[src/rtl/seq_mult_pkg.sv]
// seq_mult_pkg: definitions shared by the multiply job sequencer files.
//   default_dp_width : default operand width, matches the multiplier's dp_width
//   seq_state_t      : sequencer FSM state encoding
package seq_mult_pkg;

    localparam int unsigned default_dp_width = 4;

    typedef enum logic [1:0] {
        IDLE      = 2'd0,
        ISSUE     = 2'd1,
        WAIT_BUSY = 2'd2,
        WAIT_DONE = 2'd3
    } seq_state_t;

endpackage

[src/rtl/mult_job_sequencer_if.sv]
// mult_job_sequencer_if: handshake bundle around the job sequencer.
//   in_*   : operand-pair valid/ready port from the producer
//   mult_* : Start/operand outputs to, and Ready/Product inputs from, the multiplier
//   out_*  : product valid/ready port to the consumer
// slave is the sequencer's view; master is the surrounding environment's view.
interface mult_job_sequencer_if #(
    parameter int unsigned dp_width = 4
);
    logic                  in_valid;
    logic                  in_ready;
    logic [dp_width-1:0]   in_multiplicand;
    logic [dp_width-1:0]   in_multiplier;
    logic                  mult_start;
    logic [dp_width-1:0]   mult_multiplicand;
    logic [dp_width-1:0]   mult_multiplier;
    logic                  mult_ready;
    logic [2*dp_width-1:0] mult_product;
    logic                  out_valid;
    logic                  out_ready;
    logic [2*dp_width-1:0] out_product;

    modport slave (
        input  in_valid, in_multiplicand, in_multiplier, mult_ready, mult_product, out_ready,
        output in_ready, mult_start, mult_multiplicand, mult_multiplier, out_valid, out_product
    );

    modport master (
        output in_valid, in_multiplicand, in_multiplier, mult_ready, mult_product, out_ready,
        input  in_ready, mult_start, mult_multiplicand, mult_multiplier, out_valid, out_product
    );
endinterface

[src/rtl/mult_operand_fifo.sv]
// mult_operand_fifo: synchronous FIFO holding packed operand pairs.
//   clock, reset : rising-edge clock, synchronous active-high reset (empties FIFO)
//   push, pop    : write / read requests; ignored when full / empty
//   push_data    : word written on push
//   full, empty  : status derived from the registered pointers only
//   head         : oldest word, valid while !empty
module mult_operand_fifo #(
    parameter int unsigned width = 8,
    parameter int unsigned depth = 4
) (
    input  logic             clock,
    input  logic             reset,
    input  logic             push,
    input  logic             pop,
    input  logic [width-1:0] push_data,
    output logic             full,
    output logic             empty,
    output logic [width-1:0] head
);
    localparam int unsigned aw = $clog2(depth);

    logic [width-1:0] mem [depth];
    logic [aw:0]      wr_ptr;
    logic [aw:0]      rd_ptr;

    // The extra MSB on each pointer tells full from empty when the indices match.
    assign empty = (wr_ptr == rd_ptr);
    assign full  = (wr_ptr[aw] != rd_ptr[aw]) && (wr_ptr[aw-1:0] == rd_ptr[aw-1:0]);
    assign head  = mem[rd_ptr[aw-1:0]];

    always_ff @(posedge clock) begin
        if (reset) begin
            wr_ptr <= '0;
            rd_ptr <= '0;
        end else begin
            if (push && !full) begin
                mem[wr_ptr[aw-1:0]] <= push_data;
                wr_ptr              <= wr_ptr + 1'b1;
            end
            if (pop && !empty) begin
                rd_ptr <= rd_ptr + 1'b1;
            end
        end
    end
endmodule

[src/rtl/mult_job_sequencer.sv]
// mult_job_sequencer: feeds operand pairs to a sequential multiplier one job at a time.
//   clock, reset : rising-edge clock, synchronous active-high reset
//   bus (slave)  : in_* producer port (in_ready = !full), mult_* multiplier
//                  handshake (one-cycle registered Start, held operands),
//                  out_* registered product port
// Results leave in push order; at most one job is in flight.
module mult_job_sequencer
    import seq_mult_pkg::*;
#(
    parameter int unsigned dp_width   = default_dp_width,
    parameter int unsigned fifo_depth = 4
) (
    input  logic                 clock,
    input  logic                 reset,
    mult_job_sequencer_if.slave  bus
);
    seq_state_t            state;
    logic                  fifo_full;
    logic                  fifo_empty;
    logic                  fifo_pop;
    logic                  capture;
    logic [2*dp_width-1:0] fifo_head;
    logic                  start_q;
    logic [dp_width-1:0]   mcand_q;
    logic [dp_width-1:0]   mplier_q;
    logic                  out_valid_q;
    logic [2*dp_width-1:0] out_product_q;

    mult_operand_fifo #(
        .width (2*dp_width),
        .depth (fifo_depth)
    ) u_fifo (
        .clock     (clock),
        .reset     (reset),
        .push      (bus.in_valid),
        .pop       (fifo_pop),
        .push_data ({bus.in_multiplicand, bus.in_multiplier}),
        .full      (fifo_full),
        .empty     (fifo_empty),
        .head      (fifo_head)
    );

    assign fifo_pop = (state == IDLE) && !fifo_empty && bus.mult_ready;
    // Stalling in WAIT_DONE is lossless: the idle multiplier holds Product.
    assign capture  = (state == WAIT_DONE) && bus.mult_ready && (!out_valid_q || bus.out_ready);

    always_ff @(posedge clock) begin
        if (reset) begin
            state         <= IDLE;
            start_q       <= 1'b0;
            mcand_q       <= '0;
            mplier_q      <= '0;
            out_valid_q   <= 1'b0;
            out_product_q <= '0;
        end else begin
            start_q <= 1'b0;
            case (state)
                IDLE: begin
                    if (fifo_pop) begin
                        {mcand_q, mplier_q} <= fifo_head;
                        start_q             <= 1'b1;
                        state               <= ISSUE;
                    end
                end
                ISSUE:     state <= WAIT_BUSY;
                WAIT_BUSY: if (!bus.mult_ready) state <= WAIT_DONE;
                WAIT_DONE: begin
                    if (capture) begin
                        out_product_q <= bus.mult_product;
                        state         <= IDLE;
                    end
                end
                default:   state <= IDLE;
            endcase
            // A capture in the same cycle as consumption keeps out_valid set.
            if (capture) begin
                out_valid_q <= 1'b1;
            end else if (out_valid_q && bus.out_ready) begin
                out_valid_q <= 1'b0;
            end
        end
    end

    assign bus.in_ready          = !fifo_full;
    assign bus.mult_start        = start_q;
    assign bus.mult_multiplicand = mcand_q;
    assign bus.mult_multiplier   = mplier_q;
    assign bus.out_valid         = out_valid_q;
    assign bus.out_product       = out_product_q;
endmodule

[src/flat_wrapper.sv]
// flat-port wrapper written by rule: the top's interface ports become plain ports
module mult_job_sequencer_flat import seq_mult_pkg::*;
#(
    parameter int unsigned dp_width   = default_dp_width,
    parameter int unsigned fifo_depth = 4
)
  (clock, reset, bus_in_valid, bus_in_multiplicand, bus_in_multiplier, bus_mult_ready, bus_mult_product, bus_out_ready, bus_in_ready, bus_mult_start, bus_mult_multiplicand, bus_mult_multiplier, bus_out_valid, bus_out_product);
  mult_job_sequencer_if #(.dp_width(dp_width)) bus_i ();
  input  logic clock;
  input  logic reset;
  input wire logic [$bits(bus_i.in_valid)-1:0] bus_in_valid;
  input wire logic [$bits(bus_i.in_multiplicand)-1:0] bus_in_multiplicand;
  input wire logic [$bits(bus_i.in_multiplier)-1:0] bus_in_multiplier;
  input wire logic [$bits(bus_i.mult_ready)-1:0] bus_mult_ready;
  input wire logic [$bits(bus_i.mult_product)-1:0] bus_mult_product;
  input wire logic [$bits(bus_i.out_ready)-1:0] bus_out_ready;
  output wire logic [$bits(bus_i.in_ready)-1:0] bus_in_ready;
  output wire logic [$bits(bus_i.mult_start)-1:0] bus_mult_start;
  output wire logic [$bits(bus_i.mult_multiplicand)-1:0] bus_mult_multiplicand;
  output wire logic [$bits(bus_i.mult_multiplier)-1:0] bus_mult_multiplier;
  output wire logic [$bits(bus_i.out_valid)-1:0] bus_out_valid;
  output wire logic [$bits(bus_i.out_product)-1:0] bus_out_product;
  assign bus_i.in_valid = bus_in_valid;
  assign bus_i.in_multiplicand = bus_in_multiplicand;
  assign bus_i.in_multiplier = bus_in_multiplier;
  assign bus_i.mult_ready = bus_mult_ready;
  assign bus_i.mult_product = bus_mult_product;
  assign bus_i.out_ready = bus_out_ready;
  assign bus_in_ready = bus_i.in_ready;
  assign bus_mult_start = bus_i.mult_start;
  assign bus_mult_multiplicand = bus_i.mult_multiplicand;
  assign bus_mult_multiplier = bus_i.mult_multiplier;
  assign bus_out_valid = bus_i.out_valid;
  assign bus_out_product = bus_i.out_product;
  mult_job_sequencer #(.dp_width(dp_width), .fifo_depth(fifo_depth)) u_core (.clock(clock), .reset(reset), .bus(bus_i));
endmodule
[config.mk]
export PLATFORM = asap7
export DESIGN_NAME = mult_job_sequencer_flat
export DESIGN_NICKNAME = d
export VERILOG_FILES = /design/src/rtl/seq_mult_pkg.sv /design/src/rtl/mult_job_sequencer_if.sv /design/src/rtl/mult_operand_fifo.sv /design/src/rtl/mult_job_sequencer.sv /design/src/flat_wrapper.sv
export SDC_FILE = /design/constraint.sdc
export NUM_CORES = 1
export LEC_CHECK = 0
export BUFFER_PORTS_ARGS = -buffer_cell BUFx2_ASAP7_75t_R
export CORE_MARGIN = 1.5
export CORE_UTILIZATION = 58
export CORNER = TC
export CTS_CLUSTER_SIZE = 12
export DETAILED_ROUTE_END_ITERATION = 10
export PLACE_DENSITY = 0.93
export SKIP_LAST_GASP = 1
export SLEW_MARGIN = 40
export SYNTH_ARGS = -nofsm -noshare
export SYNTH_HDL_FRONTEND = slang
export SYNTH_HIERARCHICAL = 1
export SYNTH_MINIMUM_KEEP_SIZE = 0
export SYNTH_SLANG_ARGS = --single-unit
[constraint.sdc]
# times in ps, capacitances in fF
create_clock -name clock -period 385 [get_ports clock]
set_input_delay 19.25 -clock clock [delete_from_list [all_inputs] [get_ports clock]]
set_output_delay 19.25 -clock clock [all_outputs]
set_load 3 [all_outputs]
Word-level counts from Yosys, hierarchy flattened
Memory sizes are Yosys's and may differ from the RTL's. A register that Yosys moved wholly into a read port is not among the register bits.
Index checks and enable logic that the tools add are counted.
W data, S select, Z words.
Storage, ports and cells
  register bits after elaboration: 18
  RAM bits: 32
  input bits: 21
  output and inout port bits: 19
  word-level logic and storage cells: 47
  memories kept: 1
Memory list
  u_core.u_fifo.mem: depth 4, bits a word 8, read ports 1, clocked after Yosys merged registers in 1, write ports 1, line mult_operand_fifo.sv:22  | logic [width-1:0] mem [depth];
Operators by class
  add/sub/neg operators: 2
  eq/ne operators: 9
  mux-type cells: 10
  bitwise logic cells: 1
  reduce and logical (&&, ||, !) cells: 18
Operators by type and width (number)
  $logic_and A1 B1 Y1: 8
  $pmux W2 S4: 1
  $add A3 B1 Y3 const B: 2
  $mux W1: 6
  $mux W2: 3
  $eq A2 B2 Y1 const B: 2
  $ne A2 B2 Y1 const B: 2
  $reduce_and A2 Y1: 2
  $eq A3 B3 Y1: 1
  $logic_not A1 Y1: 3
  $reduce_and A3 Y1: 1
  $eq A2 B1 Y1 const B: 1
  $eq A2 B2 Y1: 1
  $logic_not A2 Y1: 1
  $ne A2 B1 Y1 const B: 1
  $reduce_bool A2 Y1: 1
  $reduce_or A2 Y1: 1
  $logic_or A1 B1 Y1: 1
  $ne A1 B1 Y1: 1
  $not A1 Y1: 1

Longest topological paths before layout
Gate-level depths: netlist (run 1).
  word-level depth: 7
  gate-level depth with buffers: 10
  mapped depth without buffers: 7

By module
Netlist (run 1), hierarchy kept.
Modules (own cells, without submodules)
  mult_operand_fifo: instances 1, cells an instance 235, area each 28.416 µm², sequential area each 11.664 µm²
  mult_job_sequencer: instances 1, cells an instance 99, area each 12.976 µm², sequential area each 5.832 µm²

Least setup slack after synthesis (run 1)
Ideal clock, no wire load.
  path type: register to register
  from: register u_core.u_fifo.wr_ptr[0]
  to: register (tool-made name)
  library setup time: 21.1 ps
  arrival time: 291.6 ps
  slack: 72.4 ps
  cell stages (with the launch flop): 10
  path buffers: 2
  period minus slack after synthesis: 312.6 ps
  cells stage by stage: DFFHQNx1 -> XNOR2x2 -> AND3x1 -> BUFx6f -> INVx2 -> AND4x1 -> BUFx6f -> OA31x2 -> AO21x1 -> AND3x1
RTL lines
  from (decl): line mult_operand_fifo.sv:23  | logic [aw:0] wr_ptr;
  from (signal assigned): line mult_operand_fifo.sv:38  | wr_ptr <= wr_ptr + 1'b1;

Worst setup path in the final report (run 1)
  from: register u_core.u_fifo.wr_ptr[1]
  to: output bus_in_ready
On the way
  longest elaborated chain between the ends: 3
RTL lines
  $eq A2 B2 Y1: line mult_operand_fifo.sv:28  | assign full = (wr_ptr[aw] != rd_ptr[aw]) && (wr_ptr[aw-1:0] == rd_ptr[aw-1:0]);
  $logic_and A1 B1 Y1: line mult_operand_fifo.sv:28
  named net u_core.fifo_full: line mult_job_sequencer.sv:18  | logic fifo_full;
  $logic_not A1 Y1: line mult_job_sequencer.sv:84  | assign bus.in_ready = !fifo_full;
  to (decl): line flat_wrapper.sv:17  | output wire logic [$bits(bus_i.in_ready)-1:0] bus_in_ready;
The timed path passes the listed nets, and every way through them passes these cells.

==> results of run 1 <==
==> critical path, delay by kind of cell, from the launching register on <==
kind / cells / cell delay (ps)
xor gates and xnor gates: 1 / 44
buffers and inverters: 3 / 74
DFF: 1 / 82
and+or+nand+nor: 1 / 76
==> cells by family (layout without fill, tap and decap cells) <==
| family | count (synthesis) | in the layout | synth area share [%] |
|---|---|---|---|
| DFF | 60 | 60 | 42.3 |
| buffers and inverters | 81 | 140 | 11.4 |
| AOI/OAI and AO/OA | 84 | 84 | 19.7 |
| and+or+nand+nor | 102 | 102 | 24.0 |
| xor gates and xnor gates | 7 | 7 | 2.71 |
==> final timing paths <==
check / start / to / slack, ps / depth (start not counted)
setup reg to reg: u_core/u_fifo/wr_ptr[1] / flop / 70 / 7
setup / recovery: u_core/u_fifo/wr_ptr[1] / bus_in_ready / 22 / 5
hold reg to reg: u_core/u_fifo/mem[3][5] / u_core/u_fifo/mem[3][5] / 65 / 2
hold / removal: bus_in_valid / u_core/u_fifo/wr_ptr[1] / 4 / 4
==> per-layer routing <==
layer / part of all wire [%] / wire (µm) / GRT usage, %
M6: 0 / 0 / 0
M7: 0 / 0 / 0
M4: 11 / 85 / 2.33
M5: 3.3 / 25 / 2.53
M2: 38 / 291 / 16.1
M3: 47 / 357 / 13.4
==> stage by stage <==
step	utilization (%)	power [mW]	area, µm²	hold WS, ps
finish	69.9	0.518	47.7	4.09
global route	69.9	0.531	47.7	0.982
CTS	69.7	0.518	47.6	2.18
detailed placement	64.8	0.372	44.2	51.3
global placement	64.8	0.370	44.2	50.8
floorplan	-	0.357	41.4	30.1
==> area by class of cell <==
class	instances	share of cell area (%)
clock buffer	15	3.79
clock inverter	1	0.153
inverter	61	5.66
multi-input combinational	193	40.3
sequential	60	36.7
tap	60	3.67
timing repair buffer	63	9.73
==> power groups by stage <==
stage / sequential (mW) / combinational (mW) / clock, mW
global route: 0.260 / 0.115 / 0.156
floorplan: 0.263 / 0.0935 / 0
global placement: 0.266 / 0.104 / 0
finish: 0.258 / 0.110 / 0.150
CTS: 0.258 / 0.109 / 0.151
detailed placement: 0.266 / 0.105 / 0
==> layout by cell type, fill, tap and decap left out, drive strengths merged <==
cell,instances
AND2,4
AND3,37
AND4,5
AND5,8
AO21,59
AOI21,3
BUF,78
DFFHQN,60
INV,62
NAND2,16
NAND3,1
NOR2,20
OA21,3
OA211,17
OA31,1
OAI21,1
OR2,1
OR3,2
OR4,8
XNOR2,4
XOR2,3
==> state kept, by name, summed over array words and instances, names as in the netlist, named ones only <==
name	cells
u_core/bus.out_product	8
u_core/state	2
u_core/bus.out_valid	1
u_core/bus.mult_start	1
u_core/u_fifo/rd_ptr	3
u_core/bus.mult_multiplicand	4
u_core/u_fifo/mem	32
u_core/bus.mult_multiplier	4
u_core/u_fifo/wr_ptr	3
==> what timing repair did <==
action	in CTS	in global routing
setup buffers	0	0
hold endpoints to repair	41	1
gates resized for setup	0	1
hold buffers	20	1
endpoints found under the setup margin	0	1
==> results.ini, run 1 <==
[power]
power_switching_share_pct=26.7
p_per_area_nw_per_um2=10900
max-vdd-ir-drop_v=0.00277
leakage_nw=42.8
pwr-share-seq_pct=49.7
power.switching_mw=0.139
pwr-share-clk_pct=29.0
p_int_mw=0.380
p_comb_share_pct=21.2

[yosys]
synth_nets=355
synthesis.area_um2=41.4
synth-main-ff-cell=DFFHQNx1
synth_area_leaders=DFFHQNx1 (42%), AO21x1 (12%), AND3x1 (7.8%)
synth.most_common_cell=DFFHQNx1
ys_async_sr_fraction_pct=0
synth_seq_cells=60
synth_top_area_cell=DFFHQNx1
synth_cell_type_count=29
yosysWarnings=34
netlist_instances=334
synth_top_cell_area_share_pct=42.3
ys_seq_area_share_pct=42.3
syn_avg_cell_area_um2=0.124
synth_common_cells=DFFHQNx1 (60), AO21x1 (59), INVx1 (59)

[finish]
final_net_count=409
syn_to_final_growth_pct=15.1
antenna_cells=0
fillerInstances=340
regArea_um2=17.5
final_cells=453
layout-drive-gt1-share_pct=31.0
multi_input_area_um2=19.2

[timing]
slew_viol_final=0
worst_slew_pin_slew_ps=101
worst_slack_ps=22.3
grt_setup_unrepaired=no
period_share_pct=94.2
max_freq_mhz=2760
tns_ps=0
finalClockSkew_ps=6.06
finalHoldViolCount=0
fin_crit_ps=363
slew_headroom_pct=68.5
setup_viol=0

[clock_network]
root_buffer=BUFx2
cts_max_level=3
clk_pin_slew_ps=30
cts.sinks=60
max-clock-path-buffers=2
cts-buffers-inserted=9
cts_tree=done
clock_latency_ps=62

[placed_design]
place_ws_ps=73.6
placed_cells=416
place.gp.congestion=0.532
placement.io_buffers=39
hpwlAfterDp_um=517

[floorplan]
die_w_um=11.4
core_area_um2=68.2
row_count=30
ios=40
die_area_um2=131
initial_core_util_pct=60.7
die_h_um=11.4

[worst_setup_path]
slowest_stage=DFFHQNx1
critPathRequiredTime_ps=366
max_stage_delay_ps=82
critical_path.cell_chain=XOR2x2 -> OR3x4 -> INVx1 -> INVx1 -> BUFx2
crit_path_start_kind=flop
cp_max_fo=30
path_common_cell=INVx1
arrival_ps=343
crit_type=flop to output pin
worstSetupEndpointType=output pin

[drt]
avgViaCountPerCell=6.64
vias=3009
wire_per_inst_um=1.68
totalWireLength_um=759
drt_first_pass_iters=4
drt_iter0_markers=134
drc=0
route.antenna.remaining_nets=0

[grt]
overflow=0
grtUsageTotal_pct=7.04
grt_max_degree=33
grt_pass1_vias=2692
grt_pass1_wl_mm=1.23

[min_path]
hold_class=primary input to flop

[job]
maxCapViolCount=0

[run_status]
status=finished, final reports clean

Note: power is estimated with default switching activity, not from simulation.
==> run 2: changes to the inputs <==
- ABC_AREA: default -> 1
- CORE_UTILIZATION: 58 -> 59
==> run 2 against run 1 <==
Global-route usage rose by 0.33 points. Largest cell class unchanged. Worst setup slack gained 32 ps. Final cell count up 17%. Non-clock buffer count is 14 higher.
==> results.ini, run 2 <==
[drt]
route.antenna.remaining_nets=0
drt_first_pass_iters=4
drc=0
avgViaCountPerCell=6.10
wire_per_inst_um=1.62
totalWireLength_um=863
vias=3247
drt_iter0_markers=56

[power]
leakage_nw=45.2
max-vdd-ir-drop_v=0.00301
p_per_area_nw_per_um2=10200

[worst_setup_path]
arrival_ps=378
crit_type=flop to flop
path_delay_family=simple AND/OR/NAND/NOR gates
cp_max_fo=6
crit_path_start_kind=flop
worstSetupEndpointType=flop
critPathRequiredTime_ps=433
path_common_cell=NOR2x1
slowest_stage=DFFHQNx1
crit_buf_inv=2
max_stage_delay_ps=87
critical_path.cell_chain=XNOR2x1 -> NAND2x2 -> NOR2x1 -> NOR2x1 -> NAND2x2 -> INVx1 -> INVx1 -> NOR2x1 -> AO21x1 -> NOR2x1

[timing]
tns_ps=0
finalHoldViolCount=0
worst_slack_ps=54.7
fin_crit_ps=330
grt_setup_unrepaired=no
slew_viol_final=0
max_freq_mhz=3030
setup_viol=0
slew_headroom_pct=59.9
period_share_pct=85.8
worst_slew_pin_slew_ps=128
finalClockSkew_ps=6.24

[floorplan]
die_h_um=12.2
initial_core_util_pct=60.8
row_count=33
die_area_um2=148
core_area_um2=81.3
ios=40
die_w_um=12.2

[finish]
fillerInstances=409
largest_reg_flops=32
antenna_cells=0
final_net_count=482
layout-drive-gt1-share_pct=26.6
syn_to_final_growth_pct=14.9
regArea_um2=17.5
final_common_cell=BUFx2
multi_input_area_um2=26.7
final_cell_mix=BUFx2 (81), INVx1 (67), DFFHQNx1 (60)
final_cells=532

[yosys]
synth_nets=417
synth.most_common_cell=INVx1
syn_avg_cell_area_um2=0.125
synth_common_cells=INVx1 (67), DFFHQNx1 (60), NAND2x1 (55)
synth_comb_area_leader=simple AND/OR/NAND/NOR gates
netlist_instances=396
synth_top_cell_area_share_pct=35.4
synth-xor-area-share_pct=2.01
synthSimpleGateAreaFrac_pct=29.5
yosysWarnings=34
synth-main-ff-cell=DFFHQNx1
synth_area_leaders=DFFHQNx1 (35%), OAI21x1 (13%), NAND3x1 (10%)
ys_async_sr_fraction_pct=0
synth_compound_area_share_pct=22.6
synth_top_area_cell=DFFHQNx1
synth_seq_cells=60
synthesis.area_um2=49.4
synth_cell_type_count=25
ys_seq_area_share_pct=35.4
synthAdderAreaFrac_pct=0

[clock_network]
max-clock-path-buffers=2
cts_setup_buffers=0
cts_max_level=3
cts_tree=done
cts-buffers-inserted=9
clk_pin_slew_ps=34
cts.sinks=60
root_buffer=BUFx2
clock_latency_ps=64

[placed_design]
hpwlAfterDp_um=620
place_ws_ps=59.6
placement.io_buffers=39
place.gp.congestion=0.520
placed_cells=483

[grt]
grt_pass1_wl_mm=1.43
grtUsageTotal_pct=7.37
grt_max_degree=24
overflow=0
grt_pass1_vias=3180

[min_path]
hold_class=primary input to flop

[run_status]
status=finished, final reports clean

[job]
maxCapViolCount=0

run 2: cell types whose count changed after synthesis, moves of 13 or more:
cell	change
AOI21x1	+13
AND3x1	-36
OA211x2	-17
OAI21x1	+53
NAND3x1	+32
NAND2x1	+44
AO21x1	-26
run 2: cells by family (layout without fill, tap and decap cells):
kind of cell,count (synthesis),in the layout
AOI/OAI and AO/OA,104,104
and+or+nand+nor,132,132
buffers and inverters,94,164
DFF,60,60
xor gates and xnor gates,6,6
run 2: worst register-to-register path: stages, from the launching register on:
cell,delay [ps]
DFFHQNx1,87
XNOR2x1,39
NAND2x2,17
NOR2x1,23
NOR2x1,28
NAND2x2,16
INVx1,9
INVx1,15
NOR2x1,32
AO21x1,34
NOR2x1,14
run 2: final cells by class:
cell class | count | area share, %
tap | 66 | 3.39
clock inverter | 4 | 0.565
clock buffer | 12 | 2.49
inverter | 71 | 5.70
timing repair buffer | 77 | 10.0
multi-input combinational | 242 | 47.1
sequential | 60 | 30.8
run 2: routing by layer:
metal / share of wire (%) / GRT usage [%] / wire [µm] / up-vias
M7: 0 / 0 / 0 / -
M3: 50 / 15.2 / 431 / 138
M1: - / - / - / 1363
M4: 7.2 / 2.17 / 62 / 31
M6: 0 / 0 / 0 / 0
M2: 39 / 16.0 / 337 / 1715
M5: 3.8 / 2.40 / 33 / 0
run 2: final timing paths:
kind	slack (ps)	start	cells after the start	end
hold reg to reg	62	u_core/bus.out_product[5]	3	u_core/bus.out_product[5]
setup reg to reg	55	u_core/u_fifo/wr_ptr[1]	10	flop
hold / removal	5	bus_in_multiplicand[2]	4	u_core/u_fifo/mem[0][6]
setup / recovery	55	u_core/u_fifo/wr_ptr[1]	10	flop
run 2: metrics by stage:
step / hold WS [ps] / total power [mW] / area [µm²] / util [%]
after CTS: 0.785 / 0.577 / 56.5 / 69.4
after global routing: 0.820 / 0.595 / 56.8 / 69.9
after global placement: 46.8 / 0.432 / 52.7 / 64.8
after floorplan: 28.8 / 0.417 / 49.4 / -
final: 4.72 / 0.577 / 56.8 / 69.9
after detailed placement: 47.1 / 0.437 / 52.7 / 64.8
run 2: what timing repair did:
action                     in CTS  in global routing
hold buffers                   28                  5
setup endpoints to repair       0                  0
resized for setup               0                  0
hold endpoints to repair       43                  8
run 2: report_power, final:
group | switching (mW) | leakage (nW) | total, mW | internal [mW]
registers | 0.0208 | 13.5 | 0.262 | 0.241
clock network | 0.0733 | 2.13 | 0.143 | 0.0693
logic | 0.103 | 29.6 | 0.172 | 0.0696
==> run 3: changes to the inputs <==
- CORE_UTILIZATION: 59 -> 30
- PLACE_DENSITY: 0.93 -> 0.6
==> run 3 against run 2 <==
Routed wire length increased by 2.4%. Fmax increased by 8.1%. Final cell count increased by 4.1%. Via count decreased by 3.3%.
==> results.ini, run 3 (same netlist as run 2, synthesis figures left out) <==
[run_status]
status=finished, final reports clean

[grt]
grt_use_m4_pct=1.52
grt_pass1_wl_mm=1.43
grt_use_m3_pct=8.19
top_usage_layer=M2
overflow=0
grt_use_m2_pct=10.8
grt_max_degree=24
grtUsageTotal_pct=4.47
grt_pass1_vias=3029

[power]
leakage_nw=44.8
p_int_mw=0.385
max-vdd-ir-drop_v=0.00197
p_comb_share_pct=29.8
pwr-share-seq_pct=45.8
power.total_mw=0.571
power.switching_mw=0.186
pwr-share-clk_pct=24.4
p_per_area_nw_per_um2=9990
power_switching_share_pct=32.5

[min_path]
min_to=u_core/u_fifo/wr_ptr[0]
hold_class=primary input to flop
min_from=bus_in_valid
hold_path_depth=4

[drt]
drt_first_pass_iters=4
drc=0
avgViaCountPerCell=5.67
totalWireLength_um=884
route.antenna.remaining_nets=0
drt_iter0_markers=47
vias=3139
wire_per_inst_um=1.60

[timing]
period_share_pct=79.3
slew_viol_final=0
worst_slack_ps=79.5
slew_headroom_pct=60.1
hold_slack_ps=6.16
setup_viol=0
grt_setup_unrepaired=no
tns_ps=0
finalHoldViolCount=0
finalClockSkew_ps=3.95
worst_slew_pin_slew_ps=128
fin_crit_ps=305
max_freq_mhz=3270

[floorplan]
core_area_um2=162
die_w_um=15.8
ios=40
initial_core_util_pct=30.4
die_area_um2=251
row_count=47
die_h_um=15.8

[clock_network]
cts-buffers-inserted=9
cts.sinks=60
max-clock-path-buffers=2
cts_tree=done
clock_latency_ps=61
root_buffer=BUFx4
clk_pin_slew_ps=20
cts_max_level=3
cts_setup_buffers=0

[finish]
final_common_cell=BUFx2
final_net_count=476
largest_reg_flops=32
final_cell_mix=BUFx2 (68), INVx1 (67), DFFHQNx1 (60)
fin_util_pct=35.2
layout-drive-gt1-share_pct=25.7
syn_to_final_growth_pct=15.6
design_area_um2=57.2
antenna_cells=0
final_cells=554

[worst_setup_path]
r2r_cells=10
crit_type=flop to flop
worstSetupEndpointType=flop
arrival_ps=352
max_stage_delay_ps=71
critPathRequiredTime_ps=431
path_common_cell=NOR2x1
worstReg2RegEnd=u_core/u_fifo/rd_ptr[1]
r2r_start=u_core/u_fifo/rd_ptr[0]
slowest_stage=DFFHQNx1
critical_path.cell_chain=XNOR2x1 -> NAND2x2 -> NOR2x1 -> NOR2x1 -> NAND2x2 -> INVx1 -> INVx1 -> NOR2x1 -> AO21x1 -> NOR2x1
crit_path_start_kind=flop
cp_max_fo=6
rrSetupSlack_ps=80

[placed_design]
placed_cells=512
hpwlAfterDp_um=653
placement.io_buffers=39
place_ws_ps=78.2
placed_cell_area_um2=53.6
place.gp.congestion=0.505

[job]
maxCapViolCount=0

-- run 3: changes by cell type in the layout (fill, tap and decap cells not counted) --
| cell | change |
|---|---|
| INVx3 | -3 |
| BUFx4f | +2 |
| BUFx4 | +9 |
| BUFx24 | -1 |
| INVx5 | -1 |
| BUFx2 | -13 |
| BUFx3 | +1 |
-- run 3: power by group through the flow --
stage               sequential, mW  combinational (mW)  clock (mW)
floorplan                    0.267               0.150           0
global placement             0.269               0.166           0
detailed placement           0.270               0.167           0
CTS                          0.262               0.172       0.142
global route                 0.264               0.180       0.148
finish                       0.262               0.170       0.139
-- run 3: worst max path at each step --
stage / to / from / cells after the start / slack, ps
6_report: u_core/u_fifo/rd_ptr[1] / u_core/u_fifo/rd_ptr[0] / 10 / 80
5_1_grt: u_core/u_fifo/rd_ptr[1] / u_core/u_fifo/rd_ptr[0] / 10 / 65
4_1_cts: u_core/u_fifo/rd_ptr[1] / u_core/u_fifo/rd_ptr[0] / 10 / 79
3_5_place_dp: flop / u_core/u_fifo/rd_ptr[0] / 10 / 78
3_3_place_gp: u_core/u_fifo/rd_ptr[1] / u_core/u_fifo/rd_ptr[0] / 10 / 85
2_1_floorplan: flop / u_core/u_fifo/wr_ptr[0] / 12 / 54
-- run 3: layer usage --
metal	routed length (µm)	vias up	share of wire [%]
M6	0	0	0
M4	56	22	6.3
M5	23	0	2.6
M1	-	1350	-
M3	402	90	45
M2	401	1677	45
M7	0	-	0
-- run 3: layout make-up --
class / instances / area, µm²
Fill cell: 792 / 105
Clock buffer: 16 / 1.69
Multi-Input combinational cell: 242 / 26.7
Tap cell: 94 / 2.74
Sequential cell: 60 / 17.5
Timing Repair Buffer: 71 / 5.26
Inverter: 71 / 3.24
-- run 3: what timing repair did --
action / 4_1_cts / 5_1_grt
setup endpoints to repair: 0 / 0
gates resized for setup: 0 / 0
hold endpoints to repair: 42 / 0
hold buffers: 26 / 0
-- run 3: critical path: cells and delay by family, from the launching register on --
| kind | cells | cell delay, ps |
|---|---|---|
| AND/OR/NAND/NOR | 6 | 126 |
| flip-flops | 1 | 71 |
| XOR/XNOR | 1 | 34 |
| AO/OA/AOI/OAI | 1 | 34 |
| buffers and inverters | 2 | 23 |
